File: src/rtl/proto_field_encoder_pkg.sv
// rtl/proto_field_encoder_pkg.sv - shared constants, wire types and encoder state for the field encoder
package proto_field_encoder_pkg;

    localparam int IDENTIFIER_SIZE = 4;
    localparam int VALUE_WIDTH     = 64;
    localparam int KEY_SIZE        = IDENTIFIER_SIZE + 3;

    typedef logic [2:0] wire_type_t;

    localparam wire_type_t WT_VARINT  = 3'd0;
    localparam wire_type_t WT_FIXED64 = 3'd1;
    localparam wire_type_t WT_LEN     = 3'd2;
    localparam wire_type_t WT_FIXED32 = 3'd5;

    typedef enum logic [1:0] {
        ST_IDLE,
        ST_KEY,
        ST_VALUE
    } enc_state_t;

    function automatic logic wt_supported(input wire_type_t wt);
        return (wt == WT_VARINT) || (wt == WT_FIXED64) ||
               (wt == WT_LEN)    || (wt == WT_FIXED32);
    endfunction

    // Varint and length values both go through the varint emitter
    function automatic logic wt_is_varint(input wire_type_t wt);
        return (wt == WT_VARINT) || (wt == WT_LEN);
    endfunction

endpackage

File: src/rtl/proto_field_encoder_varint.sv
// rtl/proto_field_encoder_varint.sv - varint emitter: 7-bit groups with continuation bit under valid/ready
module proto_varint_emitter
    import proto_field_encoder_pkg::*;
#(
    parameter int VALUE_WIDTH = proto_field_encoder_pkg::VALUE_WIDTH
) (
    input  logic                   clk,
    input  logic                   rst_n,
    input  logic                   load,
    input  logic [VALUE_WIDTH-1:0] load_value,
    input  logic                   byte_ready,
    output logic                   byte_valid,
    output logic [7:0]             byte_data,
    output logic                   byte_final
);

    logic [VALUE_WIDTH-1:0] shreg;

    // Termination is by value: the byte is final once nothing remains above bit 6
    assign byte_final = ~|shreg[VALUE_WIDTH-1:7];
    assign byte_data  = {~byte_final, shreg[6:0]};

    // Load a new value (wins over an advance) or drop the accepted 7-bit group
    always_ff @(posedge clk) begin
        if (!rst_n) begin
            shreg      <= '0;
            byte_valid <= 1'b0;
        end else if (load) begin
            shreg      <= load_value;
            byte_valid <= 1'b1;
        end else if (byte_valid && byte_ready) begin
            shreg <= shreg >> 7;
            if (byte_final) begin
                byte_valid <= 1'b0;
            end
        end
    end

endmodule

File: src/rtl/proto_field_encoder.sv
// rtl/proto_field_encoder.sv - serializes field descriptors into protobuf wire-format bytes
module proto_field_encoder
    import proto_field_encoder_pkg::*;
#(
    parameter int IDENTIFIER_SIZE = proto_field_encoder_pkg::IDENTIFIER_SIZE,
    parameter int VALUE_WIDTH     = proto_field_encoder_pkg::VALUE_WIDTH
) (
    input  logic                       clk,
    input  logic                       rst_n,
    input  logic                       in_valid,
    output logic                       in_ready,
    input  logic [IDENTIFIER_SIZE-1:0] in_field_id,
    input  logic [2:0]                 in_wire_type,
    input  logic [VALUE_WIDTH-1:0]     in_value,
    input  logic                       in_raw,
    input  logic                       in_last,
    output logic                       out_valid,
    input  logic                       out_ready,
    output logic [7:0]                 out_data,
    output logic                       out_last,
    output logic                       err
);

    localparam int KEY_W = IDENTIFIER_SIZE + 3;

    enc_state_t state, state_next;

    wire_type_t             lat_wt;
    logic [VALUE_WIDTH-1:0] lat_value;
    logic                   lat_last;

    // Fixed-width little-endian path; raw bytes reuse it with a count of 1
    logic                   use_fix;
    logic [VALUE_WIDTH-1:0] fix_shreg;
    logic [3:0]             fix_cnt;

    logic                   vint_load;
    logic [VALUE_WIDTH-1:0] vint_load_value;
    logic                   vint_advance;
    logic                   vint_valid;
    logic [7:0]             vint_data;
    logic                   vint_final;

    logic accept;
    logic xfer;
    logic cur_final;
    logic key_done;

    proto_varint_emitter #(
        .VALUE_WIDTH(VALUE_WIDTH)
    ) u_varint (
        .clk       (clk),
        .rst_n     (rst_n),
        .load      (vint_load),
        .load_value(vint_load_value),
        .byte_ready(vint_advance),
        .byte_valid(vint_valid),
        .byte_data (vint_data),
        .byte_final(vint_final)
    );

    assign in_ready  = (state == ST_IDLE);
    assign accept    = in_valid && in_ready;
    assign out_valid = use_fix ? (fix_cnt != 4'd0) : vint_valid;
    assign out_data  = use_fix ? fix_shreg[7:0] : vint_data;
    assign xfer      = out_valid && out_ready;
    assign cur_final = use_fix ? (fix_cnt == 4'd1) : vint_final;
    assign key_done  = (state == ST_KEY) && xfer && vint_final;
    assign out_last  = (state == ST_VALUE) && out_valid && cur_final && lat_last;

    // State register; reset drops any partial field
    always_ff @(posedge clk) begin
        if (!rst_n) begin
            state <= ST_IDLE;
        end else begin
            state <= state_next;
        end
    end

    // Next-state: key first, then value, back to idle after the last value byte
    always_comb begin
        state_next = state;
        case (state)
            ST_IDLE: begin
                if (in_valid) begin
                    if (in_raw) begin
                        state_next = ST_VALUE;
                    end else if (wt_supported(in_wire_type)) begin
                        state_next = ST_KEY;
                    end
                end
            end
            ST_KEY: begin
                if (key_done) begin
                    state_next = ST_VALUE;
                end
            end
            ST_VALUE: begin
                if (xfer && cur_final) begin
                    state_next = ST_IDLE;
                end
            end
            default: state_next = ST_IDLE;
        endcase
    end

    // Varint emitter control: key on accept, value/length right after the last key byte
    always_comb begin
        vint_load       = 1'b0;
        vint_load_value = '0;
        if (accept && !in_raw && wt_supported(in_wire_type)) begin
            vint_load       = 1'b1;
            vint_load_value = {{(VALUE_WIDTH-KEY_W){1'b0}}, in_field_id, in_wire_type};
        end else if (key_done && wt_is_varint(lat_wt)) begin
            vint_load       = 1'b1;
            vint_load_value = lat_value;
        end
        vint_advance = xfer && !use_fix;
    end

    // Descriptor latch, fixed/raw byte path and error pulse
    always_ff @(posedge clk) begin
        if (!rst_n) begin
            lat_wt    <= WT_VARINT;
            lat_value <= '0;
            lat_last  <= 1'b0;
            use_fix   <= 1'b0;
            fix_shreg <= '0;
            fix_cnt   <= 4'd0;
            err       <= 1'b0;
        end else begin
            err <= accept && !in_raw && !wt_supported(in_wire_type);
            if (accept) begin
                lat_wt    <= in_wire_type;
                lat_value <= in_value;
                lat_last  <= in_last;
                if (in_raw) begin
                    use_fix   <= 1'b1;
                    fix_shreg <= {{(VALUE_WIDTH-8){1'b0}}, in_value[7:0]};
                    fix_cnt   <= 4'd1;
                end else begin
                    use_fix <= 1'b0;
                end
            end else if (key_done && !wt_is_varint(lat_wt)) begin
                use_fix <= 1'b1;
                if (lat_wt == WT_FIXED32) begin
                    fix_shreg <= {{(VALUE_WIDTH-32){1'b0}}, lat_value[31:0]};
                    fix_cnt   <= 4'd4;
                end else begin
                    fix_shreg <= lat_value;
                    fix_cnt   <= 4'd8;
                end
            end else if ((state == ST_VALUE) && use_fix && xfer) begin
                fix_shreg <= {8'h00, fix_shreg[VALUE_WIDTH-1:8]};
                fix_cnt   <= fix_cnt - 4'd1;
            end
        end
    end

endmodule
File: config.mk
export PLATFORM = ihp-sg13g2
export DESIGN_NAME = proto_field_encoder
export DESIGN_NICKNAME = d
export VERILOG_FILES = /design/src/rtl/proto_field_encoder_pkg.sv /design/src/rtl/proto_field_encoder_varint.sv /design/src/rtl/proto_field_encoder.sv
export SDC_FILE = /design/constraint.sdc
export NUM_CORES = 1
export LEC_CHECK = 0
export BUFFER_PORTS_ARGS = -buffer_cell sg13g2_buf_2
export CORE_ASPECT_RATIO = 0.9
export CORE_UTILIZATION = 40
export CTS_CLUSTER_SIZE = 4
export DETAILED_ROUTE_END_ITERATION = 6
export PLACE_DENSITY = 0.67
export SYNTH_ARGS = -nofsm -noshare
export SYNTH_HDL_FRONTEND = slang
export SYNTH_SLANG_ARGS = --single-unit
File: constraint.sdc
create_clock -name clk -period 3.5 [get_ports clk]
set_clock_uncertainty 0.2 [all_clocks]
set_input_delay 0.35 -clock clk [delete_from_list [all_inputs] [get_ports clk]]
set_output_delay 0.35 -clock clk [all_outputs]
set_load 0.02 [all_outputs]
File: ihp-sg13g2_excerpts/config.mk
# Some lines of ihp-sg13g2/config.mk
# The design's config.mk overrides what is set with ?=.
export DONT_USE_CELLS += \
sg13g2_lgcp_1 \
sg13g2_sighold \
sg13g2_slgcp_1 \
sg13g2_dfrbp_2
export MIN_ROUTING_LAYER    ?= Metal2
export MAX_ROUTING_LAYER    ?= Metal5
File: ihp-sg13g2_excerpts/tech.lef
# Some lines of ihp-sg13g2/lef/sg13g2_tech.lef
LAYER Metal2
  TYPE ROUTING ;
  DIRECTION VERTICAL ;
  PITCH 0.48 ;
  WIDTH 0.20 ;
END Metal2
LAYER Metal3
  TYPE ROUTING ;
  DIRECTION HORIZONTAL ;
  PITCH 0.42 ;
  WIDTH 0.20 ;
END Metal3
LAYER Metal4
  TYPE ROUTING ;
  DIRECTION VERTICAL ;
  PITCH 0.48 ;
  WIDTH 0.20 ;
END Metal4
LAYER Metal5
  TYPE ROUTING ;
  DIRECTION HORIZONTAL ;
  PITCH 0.42 ;
  WIDTH 0.20 ;
END Metal5
# Some lines of ihp-sg13g2/lef/sg13g2_stdcell.lef
SITE CoreSite
  CLASS CORE ;
  SIZE 0.48 BY 3.78 ;
END CoreSite
File: ihp-sg13g2_excerpts/setRC.tcl
# Some lines of ihp-sg13g2/setRC.tcl
# kohm/um and pF/um, for estimates until the routed wires are extracted.
set_layer_rc -layer Metal2 -resistance 2.53519E-03 -capacitance 1.69121E-04
set_layer_rc -layer Metal3 -resistance 1.54329E-03 -capacitance 1.82832E-04
set_layer_rc -layer Metal4 -resistance 6.31424E-04 -capacitance 1.66454E-04
set_layer_rc -layer Metal5 -resistance 6.84051E-04 -capacitance 8.57431E-05
set_wire_rc -signal -resistance 2.07259E-03 -capacitance 1.73072E-04
set_wire_rc -clock -resistance 2.48603E-03 -capacitance 1.44812E-04
File: ihp-sg13g2_excerpts/cells.lib
/* Excerpt of the cell library that the flow read, with its values unchanged. Cells: for some kinds
   of gate, the type with the most instances after synthesis. Some cells of the worst setup path
   after synthesis are included. Delay tables are given for some arcs of that path, cut to the rows
   and columns near its slews and loads. Of an arc's conditions, only those that set its delay on
   the path are kept. The other tables are samples, cut to their first index points. Everything else
   is left out. */
/* ihp-sg13g2/lib/sg13g2_stdcell_typ_1p20V_25C.lib */
library (sg13g2_stdcell_typ_1p20V_25C) {
  delay_model : table_lookup;
  capacitive_load_unit (1,pf);
  leakage_power_unit : "1pW";
  time_unit : "1ns";
  voltage_unit : "1V";
  nom_temperature : 25;
  nom_voltage : 1.2;
  operating_conditions (sg13g2_stdcell_typ_1p20V_25C) {
    process : 1;
    temperature : 25;
    voltage : 1.2;
  }
  lu_table_template (TIMING_DELAY_7x7ds1) {
    variable_1 : input_net_transition;
    variable_2 : total_output_net_capacitance;
  }
  power_lut_template (passive_POWER_7x1ds1) {
    variable_1 : input_transition_time;
  }
  cell (sg13g2_a21o_2) {
    area : 14.5152;
    pin (X) {
      direction : "output";
      function : "((A1*A2)+B1)";
      max_capacitance : 0.6;
      timing () {
        related_pin : "A2";
        timing_sense : positive_unate;
        timing_type : combinational;
        when : "!B1";
        cell_fall (TIMING_DELAY_7x7ds1) {
          index_1 ("0.0186, 0.0966");
          index_2 ("0.001, 0.0468, 0.078");
          values ( \
            "0.125686, 0.20309, 0.240472", \
            "0.157745, 0.235208, 0.272843" \
          );
        }
      }
    }
    pin (A1) {
      direction : "input";
      capacitance : 0.00289873;
    }
    pin (A2) {
      direction : "input";
      capacitance : 0.00289238;
    }
    pin (B1) {
      direction : "input";
      capacitance : 0.00274853;
    }
  }
  cell (sg13g2_a22oi_1) {
    area : 10.8486;
    cell_leakage_power : 138.865;
    pin (Y) {
      direction : "output";
      function : "!((A1*A2)+(B1*B2))";
      max_capacitance : 0.3;
    }
    pin (A1) {
      direction : "input";
      capacitance : 0.00310361;
    }
    pin (A2) {
      direction : "input";
      capacitance : 0.00309569;
    }
    pin (B1) {
      direction : "input";
      capacitance : 0.00303787;
    }
    pin (B2) {
      direction : "input";
      capacitance : 0.00301539;
    }
  }
  cell (sg13g2_and2_1) {
    area : 9.072;
    pin (X) {
      direction : "output";
      function : "(A*B)";
      max_capacitance : 0.3;
      timing () {
        related_pin : "B";
        timing_sense : positive_unate;
        timing_type : combinational;
        cell_fall (TIMING_DELAY_7x7ds1) {
          index_1 ("0.0186, 0.0966");
          index_2 ("0.001, 0.0234");
          values ( \
            "0.0614448, 0.117965", \
            "0.0973659, 0.155017" \
          );
        }
      }
    }
    pin (A) {
      direction : "input";
      capacitance : 0.00254256;
    }
    pin (B) {
      direction : "input";
      capacitance : 0.00253612;
    }
  }
  cell (sg13g2_buf_8) {
    area : 23.5872;
    pin (X) {
      direction : "output";
      function : "A";
      max_capacitance : 2.4;
      timing () {
        related_pin : "A";
        timing_sense : positive_unate;
        timing_type : combinational;
        cell_rise (TIMING_DELAY_7x7ds1) {
          index_1 ("0.174, 0.3294, 0.6408");
          index_2 ("0.001, 0.1872, 0.312");
          values ( \
            "0.118276, 0.194256, 0.23788", \
            "0.153844, 0.234287, 0.277558", \
            "0.202884, 0.292883, 0.335451" \
          );
        }
      }
    }
    pin (A) {
      direction : "input";
      capacitance : 0.00856578;
    }
  }
  cell (sg13g2_dfrbpq_1) {
    area : 48.9888;
    cell_leakage_power : 510.516;
    pin (Q) {
      direction : "output";
      function : "IQ";
      max_capacitance : 0.3;
      timing () {
        related_pin : "CLK";
        timing_sense : non_unate;
        timing_type : rising_edge;
        cell_fall (TIMING_DELAY_7x7ds1) {
          index_1 ("0.0186, 0.0966");
          index_2 ("0.001, 0.0234");
          values ( \
            "0.154285, 0.209118", \
            "0.191894, 0.246853" \
          );
        }
      }
    }
    pin (CLK) {
      direction : "input";
      capacitance : 0.00276968;
      internal_power () {
        rise_power (passive_POWER_7x1ds1) {
          index_1 ("0.0186, 0.0966");
          values ( \
            "0.0110468, 0.0106605" \
          );
        }
      }
    }
    pin (D) {
      direction : "input";
      capacitance : 0.00141962;
    }
    pin (RESET_B) {
      direction : "input";
      capacitance : 0.00508666;
    }
    ff (IQ,IQN) {
      clear : "RESET_B'";
      clocked_on : "CLK";
      next_state : "D";
    }
  }
  cell (sg13g2_nand2_1) {
    area : 7.2576;
    cell_leakage_power : 81.2456;
    pin (Y) {
      direction : "output";
      function : "!(A*B)";
      max_capacitance : 0.3;
    }
    pin (A) {
      direction : "input";
      capacitance : 0.00288593;
    }
    pin (B) {
      direction : "input";
      capacitance : 0.00297812;
    }
  }
  cell (sg13g2_nand2_2) {
    area : 10.8864;
    pin (Y) {
      direction : "output";
      function : "!(A*B)";
      max_capacitance : 0.6;
      timing () {
        related_pin : "B";
        timing_sense : negative_unate;
        timing_type : combinational;
        cell_fall (TIMING_DELAY_7x7ds1) {
          index_1 ("0.0186, 0.0966");
          index_2 ("0.001, 0.0468, 0.078");
          values ( \
            "0.0335398, 0.133185, 0.199677", \
            "0.0573555, 0.170153, 0.237361" \
          );
        }
      }
    }
    pin (A) {
      direction : "input";
      capacitance : 0.00559162;
    }
    pin (B) {
      direction : "input";
      capacitance : 0.00571313;
    }
  }
  cell (sg13g2_nor3_2) {
    area : 16.3296;
    pin (Y) {
      direction : "output";
      function : "!(A+B+C)";
      max_capacitance : 0.6;
      timing () {
        related_pin : "B";
        timing_sense : negative_unate;
        timing_type : combinational;
        cell_rise (TIMING_DELAY_7x7ds1) {
          index_1 ("0.0186, 0.0966");
          index_2 ("0.001, 0.0468, 0.078");
          values ( \
            "0.0646975, 0.269395, 0.406645", \
            "0.0892436, 0.298488, 0.43628" \
          );
        }
      }
    }
    pin (A) {
      direction : "input";
      capacitance : 0.00575969;
    }
    pin (B) {
      direction : "input";
      capacitance : 0.0057518;
    }
    pin (C) {
      direction : "input";
      capacitance : 0.00557185;
    }
  }
  cell (sg13g2_o21ai_1) {
    area : 9.072;
    cell_leakage_power : 126.64;
    pin (Y) {
      direction : "output";
      function : "!((A1+A2)*B1)";
      max_capacitance : 0.3;
      timing () {
        related_pin : "B1";
        timing_sense : negative_unate;
        timing_type : combinational;
        when : "(!A1 * A2)";
        cell_rise (TIMING_DELAY_7x7ds1) {
          index_1 ("0.0186, 0.0966, 0.174");
          index_2 ("0.001, 0.0234");
          values ( \
            "0.0262113, 0.103863", \
            "0.049992, 0.147256", \
            "0.0625123, 0.18345" \
          );
        }
      }
    }
    pin (A1) {
      direction : "input";
      capacitance : 0.00337155;
    }
    pin (A2) {
      direction : "input";
      capacitance : 0.0033406;
    }
    pin (B1) {
      direction : "input";
      capacitance : 0.00320963;
    }
  }
}
-- Cells and area after synthesis, for the excerpt's cell types
- cells by type (library cell ; number ; area of all instances (um2)):
    dfrbpq_1 ; 205 ; 10042.7
    nand2_1 ; 170 ; 1233.8
    a22oi_1 ; 111 ; 1204.2
    o21ai_1 ; 83 ; 753.0
    nand2_2 ; 31 ; 337.5
    and2_1 ; 14 ; 127.0
    buf_8 ; 9 ; 212.3
    nor3_2 ; 3 ; 49.0
    a21o_2 ; 1 ; 14.5
    other types (25) ; 393 ; 4147.7
    total ; 1020 ; 18121.7

-- Slew, load and delay along the worst setup path after synthesis
OpenSTA, ideal clock, no wires.
- path type: register -> register
- launch clock arrival: 0.0000 ns
- arcs (library cell ; pins ; edge in and out ; input transition (ns) ; output load (pF) ; cell delay (ns)):
    dfrbpq_1 ; CLK -> Q ; rise -> fall ; 0.0000 ; 0.0084 ; 0.1635
    buf_8 ; A -> X ; fall -> fall ; 0.0358 ; 0.0217 ; 0.0785
    or4_1 ; B -> X ; fall -> fall ; 0.0243 ; 0.0053 ; 0.2000
    a21o_2 ; A2 -> X ; fall -> fall ; 0.0495 ; 0.0249 ; 0.1788
    and2_1 ; B -> X ; fall -> fall ; 0.0632 ; 0.0036 ; 0.0885
    buf_4 ; A -> X ; fall -> fall ; 0.0239 ; 0.0159 ; 0.0753
    and4_1 ; D -> X ; fall -> fall ; 0.0274 ; 0.0036 ; 0.0868
    buf_4 ; A -> X ; fall -> fall ; 0.0261 ; 0.0173 ; 0.0773
    nor3_2 ; B -> Y ; fall -> rise ; 0.0285 ; 0.0323 ; 0.2082
    buf_8 ; A -> X ; rise -> rise ; 0.2361 ; 0.0595 ; 0.1569
    nand2_2 ; B -> Y ; rise -> fall ; 0.0511 ; 0.0031 ; 0.0483
    o21ai_1 ; B1 -> Y ; fall -> rise ; 0.0276 ; 0.0014 ; 0.0304
- arrival time: 1.3927 ns
- required time: 3.1711 ns
- path slack: 1.7784 ns

==> flow_metrics.tcl <==
set metrics [dict create \
    hold_viol 0 \
    drive_gt1_share_pct 13.5 \
    clkTransAtPathRegs_ns 0.02 \
    wl_metal2_mm 18.7 \
    root_buffer "buf_8" \
    nWellTaps 0 \
    synth_warnings 1 \
    synth.area.top_cells "dfrbpq_1 (55%), nand2_1 (6.8%), a22oi_1 (6.6%)" \
    critPathKind "flip-flop to flip-flop" \
    postCtsSetupBuffers 0 \
    critPathMaxFanout 8 \
    seq_area_frac_synth_pct 55.4 \
    clock-sinks 205 \
    setup_viol 0 \
    routedWlPerCell_um 26.1 \
    via_per_inst 5.78 \
    synth-compound-area-share_pct 17.4 \
    end_kind "flip-flop" \
    die_width_um 259 \
    antenna_left 0 \
    fanout_violations 0 \
    finalCritPeriodShare_pct 68.7 \
    post-synth-top-count-cell "dfrbpq_1" \
    synth_top_area_cell "dfrbpq_1" \
    syn_area_per_cell_um2 17.8 \
    routed_wl_mm 38.2 \
    dieArea_um2 61500 \
    cts_inserted_buffers 61 \
    grt_pass1_vias 8714 \
    routed.top_layer "Metal4" \
    die_h_um 237 \
    gp_congestion 0.520 \
    placed_area_um2 20200 \
    start_util_pct 40.4 \
    p_int_uw 5940 \
    hpwl_mm 29.3 \
    via_count 8460 \
    fin_tns_setup_ns 0 \
    htree_levels 3 \
    nFillCells 2428 \
    io_buffer_count 88 \
    synth_cell_types 34 \
    insertion_delay_ns 0.33 \
    yosysTopAreaCellShare_pct 55.4 \
    syn_to_final_growth_pct 32.7 \
    cp.required_ns 3.50 \
    dp.cells 1331 \
    p_sw_share_pct 16.7 \
    drc 0 \
    comb_power_share_pct 5.1 \
    core_um2 44800 \
    ir_drop_v 0.00468 \
    syn_inst 1020 \
    status "complete, no violations" \
    period_needed_ns 2.40 \
    worstMarginPinSlew_ns 0.438 \
    wl_metal3_mm 18.4 \
    final_cells 1464 \
    drt_first_iter_violations 447 \
    synthMuxAreaShare_pct 5.21 \
    cts_tree "built" \
    ys.flop_type "dfrbpq_1" \
    seqPwrFrac_pct 46.9 \
    wl_metal4_mm 1.04 \
    synth_comb_area_leader "compound AO/OA/AOI/OAI gates" \
    grt_pass1_wl_mm 58.8 \
    rows 53 \
    synth_xor_area_share_pct 0 \
    start_kind "flip-flop" \
    max_clock_freq_mhz 416 \
    synth-seq-cells 205 \
    p_sw_uw 1190 \
    worst_ep_arrival_time_ns 2.40 \
    first_pass_iters 4 \
    synthesis.area_um2 18100 \
    p_per_area_nw_per_um2 297 \
    num_antenna_cells 0 \
    power_frac_clock_pct 47.9 \
    synth_common_cells "dfrbpq_1 (205), nand2_1 (170), a22oi_1 (111)" \
    io_pins 89 \
    nets 1537 \
    grt_max_degree 9 \
    regArea_um2 10000 \
    multi_input_area_um2 6990 \
    p_leak_uw 1.47 \
    drv_slew 0 \
    rsz0062_at_grt "no" \
    grt.total_usage_pct 8.16 \
    slew_headroom_pct 82.5 \
    holdCritPathClass "input pin to flip-flop" \
    yosys.area_share.simple_pct 15.9 \
    grt-ovfl-total 0 \
    ctsLongestPathBuffers 3 \
    antenna_found_initial 0 \
    design_area_um2 24000 \
    cap_violations 0 \
]
==> power by group through the flow <==
stage | sequential (uW) | clock [uW] | combinational [uW]
final | 3350 | 3420 | 366
after CTS | 3350 | 3440 | 360
after floorplan | 3350 | 0 | 223
after detailed placement | 3370 | 0 | 315
after global routing | 3360 | 3530 | 408
after global placement | 3370 | 0 | 311
==> final timing paths <==
path	start	end	slack [ns]	cells past startpoint
worst max register to register	u_varint.shreg[57]	fix_shreg[32]	1.10	10
worst min-delay path	in_value[3]	lat_value[3]	0.02	3
worst max-delay path	u_varint.shreg[57]	fix_shreg[32]	1.10	10
worst min register to register	fix_shreg[2]	fix_shreg[2]	0.08	2
==> layout make-up <==
cell class / instances / share of cell area, %
Timing Repair Buffer: 266 / 11.2
Clock buffer: 65 / 11.4
Inverter: 12 / 0.272
Sequential cell: 205 / 41.8
Multi-Input combinational cell: 709 / 29.1
Tie cell: 205 / 6.19
Clock inverter: 2 / 0.0528
==> sequential cells by signal (all words and copies together), names as in the netlist <==
signal,cells
fix_shreg,64
lat_value,64
u_varint.shreg,64
fix_cnt,4
lat_wt,3
state,2
err,1
lat_last,1
u_varint.byte_valid,1
use_fix,1
==> cell usage in the layout (no fill, tap or decap), drive strengths merged, types with 16 or more instances in the layout <==
master / netlist / final
dfrbpq: 205 / 205
tiehi: 1 / 205
mux2: 52 / 52
buf: 93 / 265
a221oi: 16 / 16
a21oi: 104 / 104
nand2: 201 / 201
a22oi: 111 / 111
nor2: 72 / 72
dlygate4sd3: 0 / 66
o21ai: 83 / 83
==> critical path, stage by stage (launching register included) <==
cell	delay, ns
dfrbpq_1	0.20
nor4_2	0.18
nand2_1	0.12
nor4_2	0.27
and4_1	0.31
and2_1	0.20
buf_1	0.19
buf_1	0.20
buf_1	0.20
a22oi_1	0.10
a21oi_1	0.09
==> cells by family after synthesis <==
family,count (synthesis)
and+or+nand+nor,341
buffers and inverters,105
AOI/OAI and AO/OA,316
other,1
DFF,205
muxes,52
==> routing by layer <==
metal | up-vias | global-route usage [%]
Metal4 | 0 | 0.0216
Metal5 | - | 0
Metal3 | 187 | 14.0
Metal2 | 3802 | 19.1
Metal1 | 4471 | -
==> per-stage QoR <==
step           power [uW]  utilization, %  setup slack [ns]  hold slack, ns
6_report             7130            53.7              1.10          0.0213
3_3_place_gp         3680            45.1              1.23          0.0720
3_5_place_dp         3690            45.1              1.14          0.0757
5_1_grt              7300            53.7             0.917        0.000330
4_1_cts              7150            53.6              1.11        0.000176
2_1_floorplan        3570               -              1.78          0.0627
==> repair_timing <==
item | 4_1_cts | 5_1_grt
gates resized for setup | 0 | 0
hold endpoints to repair | 64 | 2
hold buffers | 64 | 2
(Power assumes the default switching activity.)
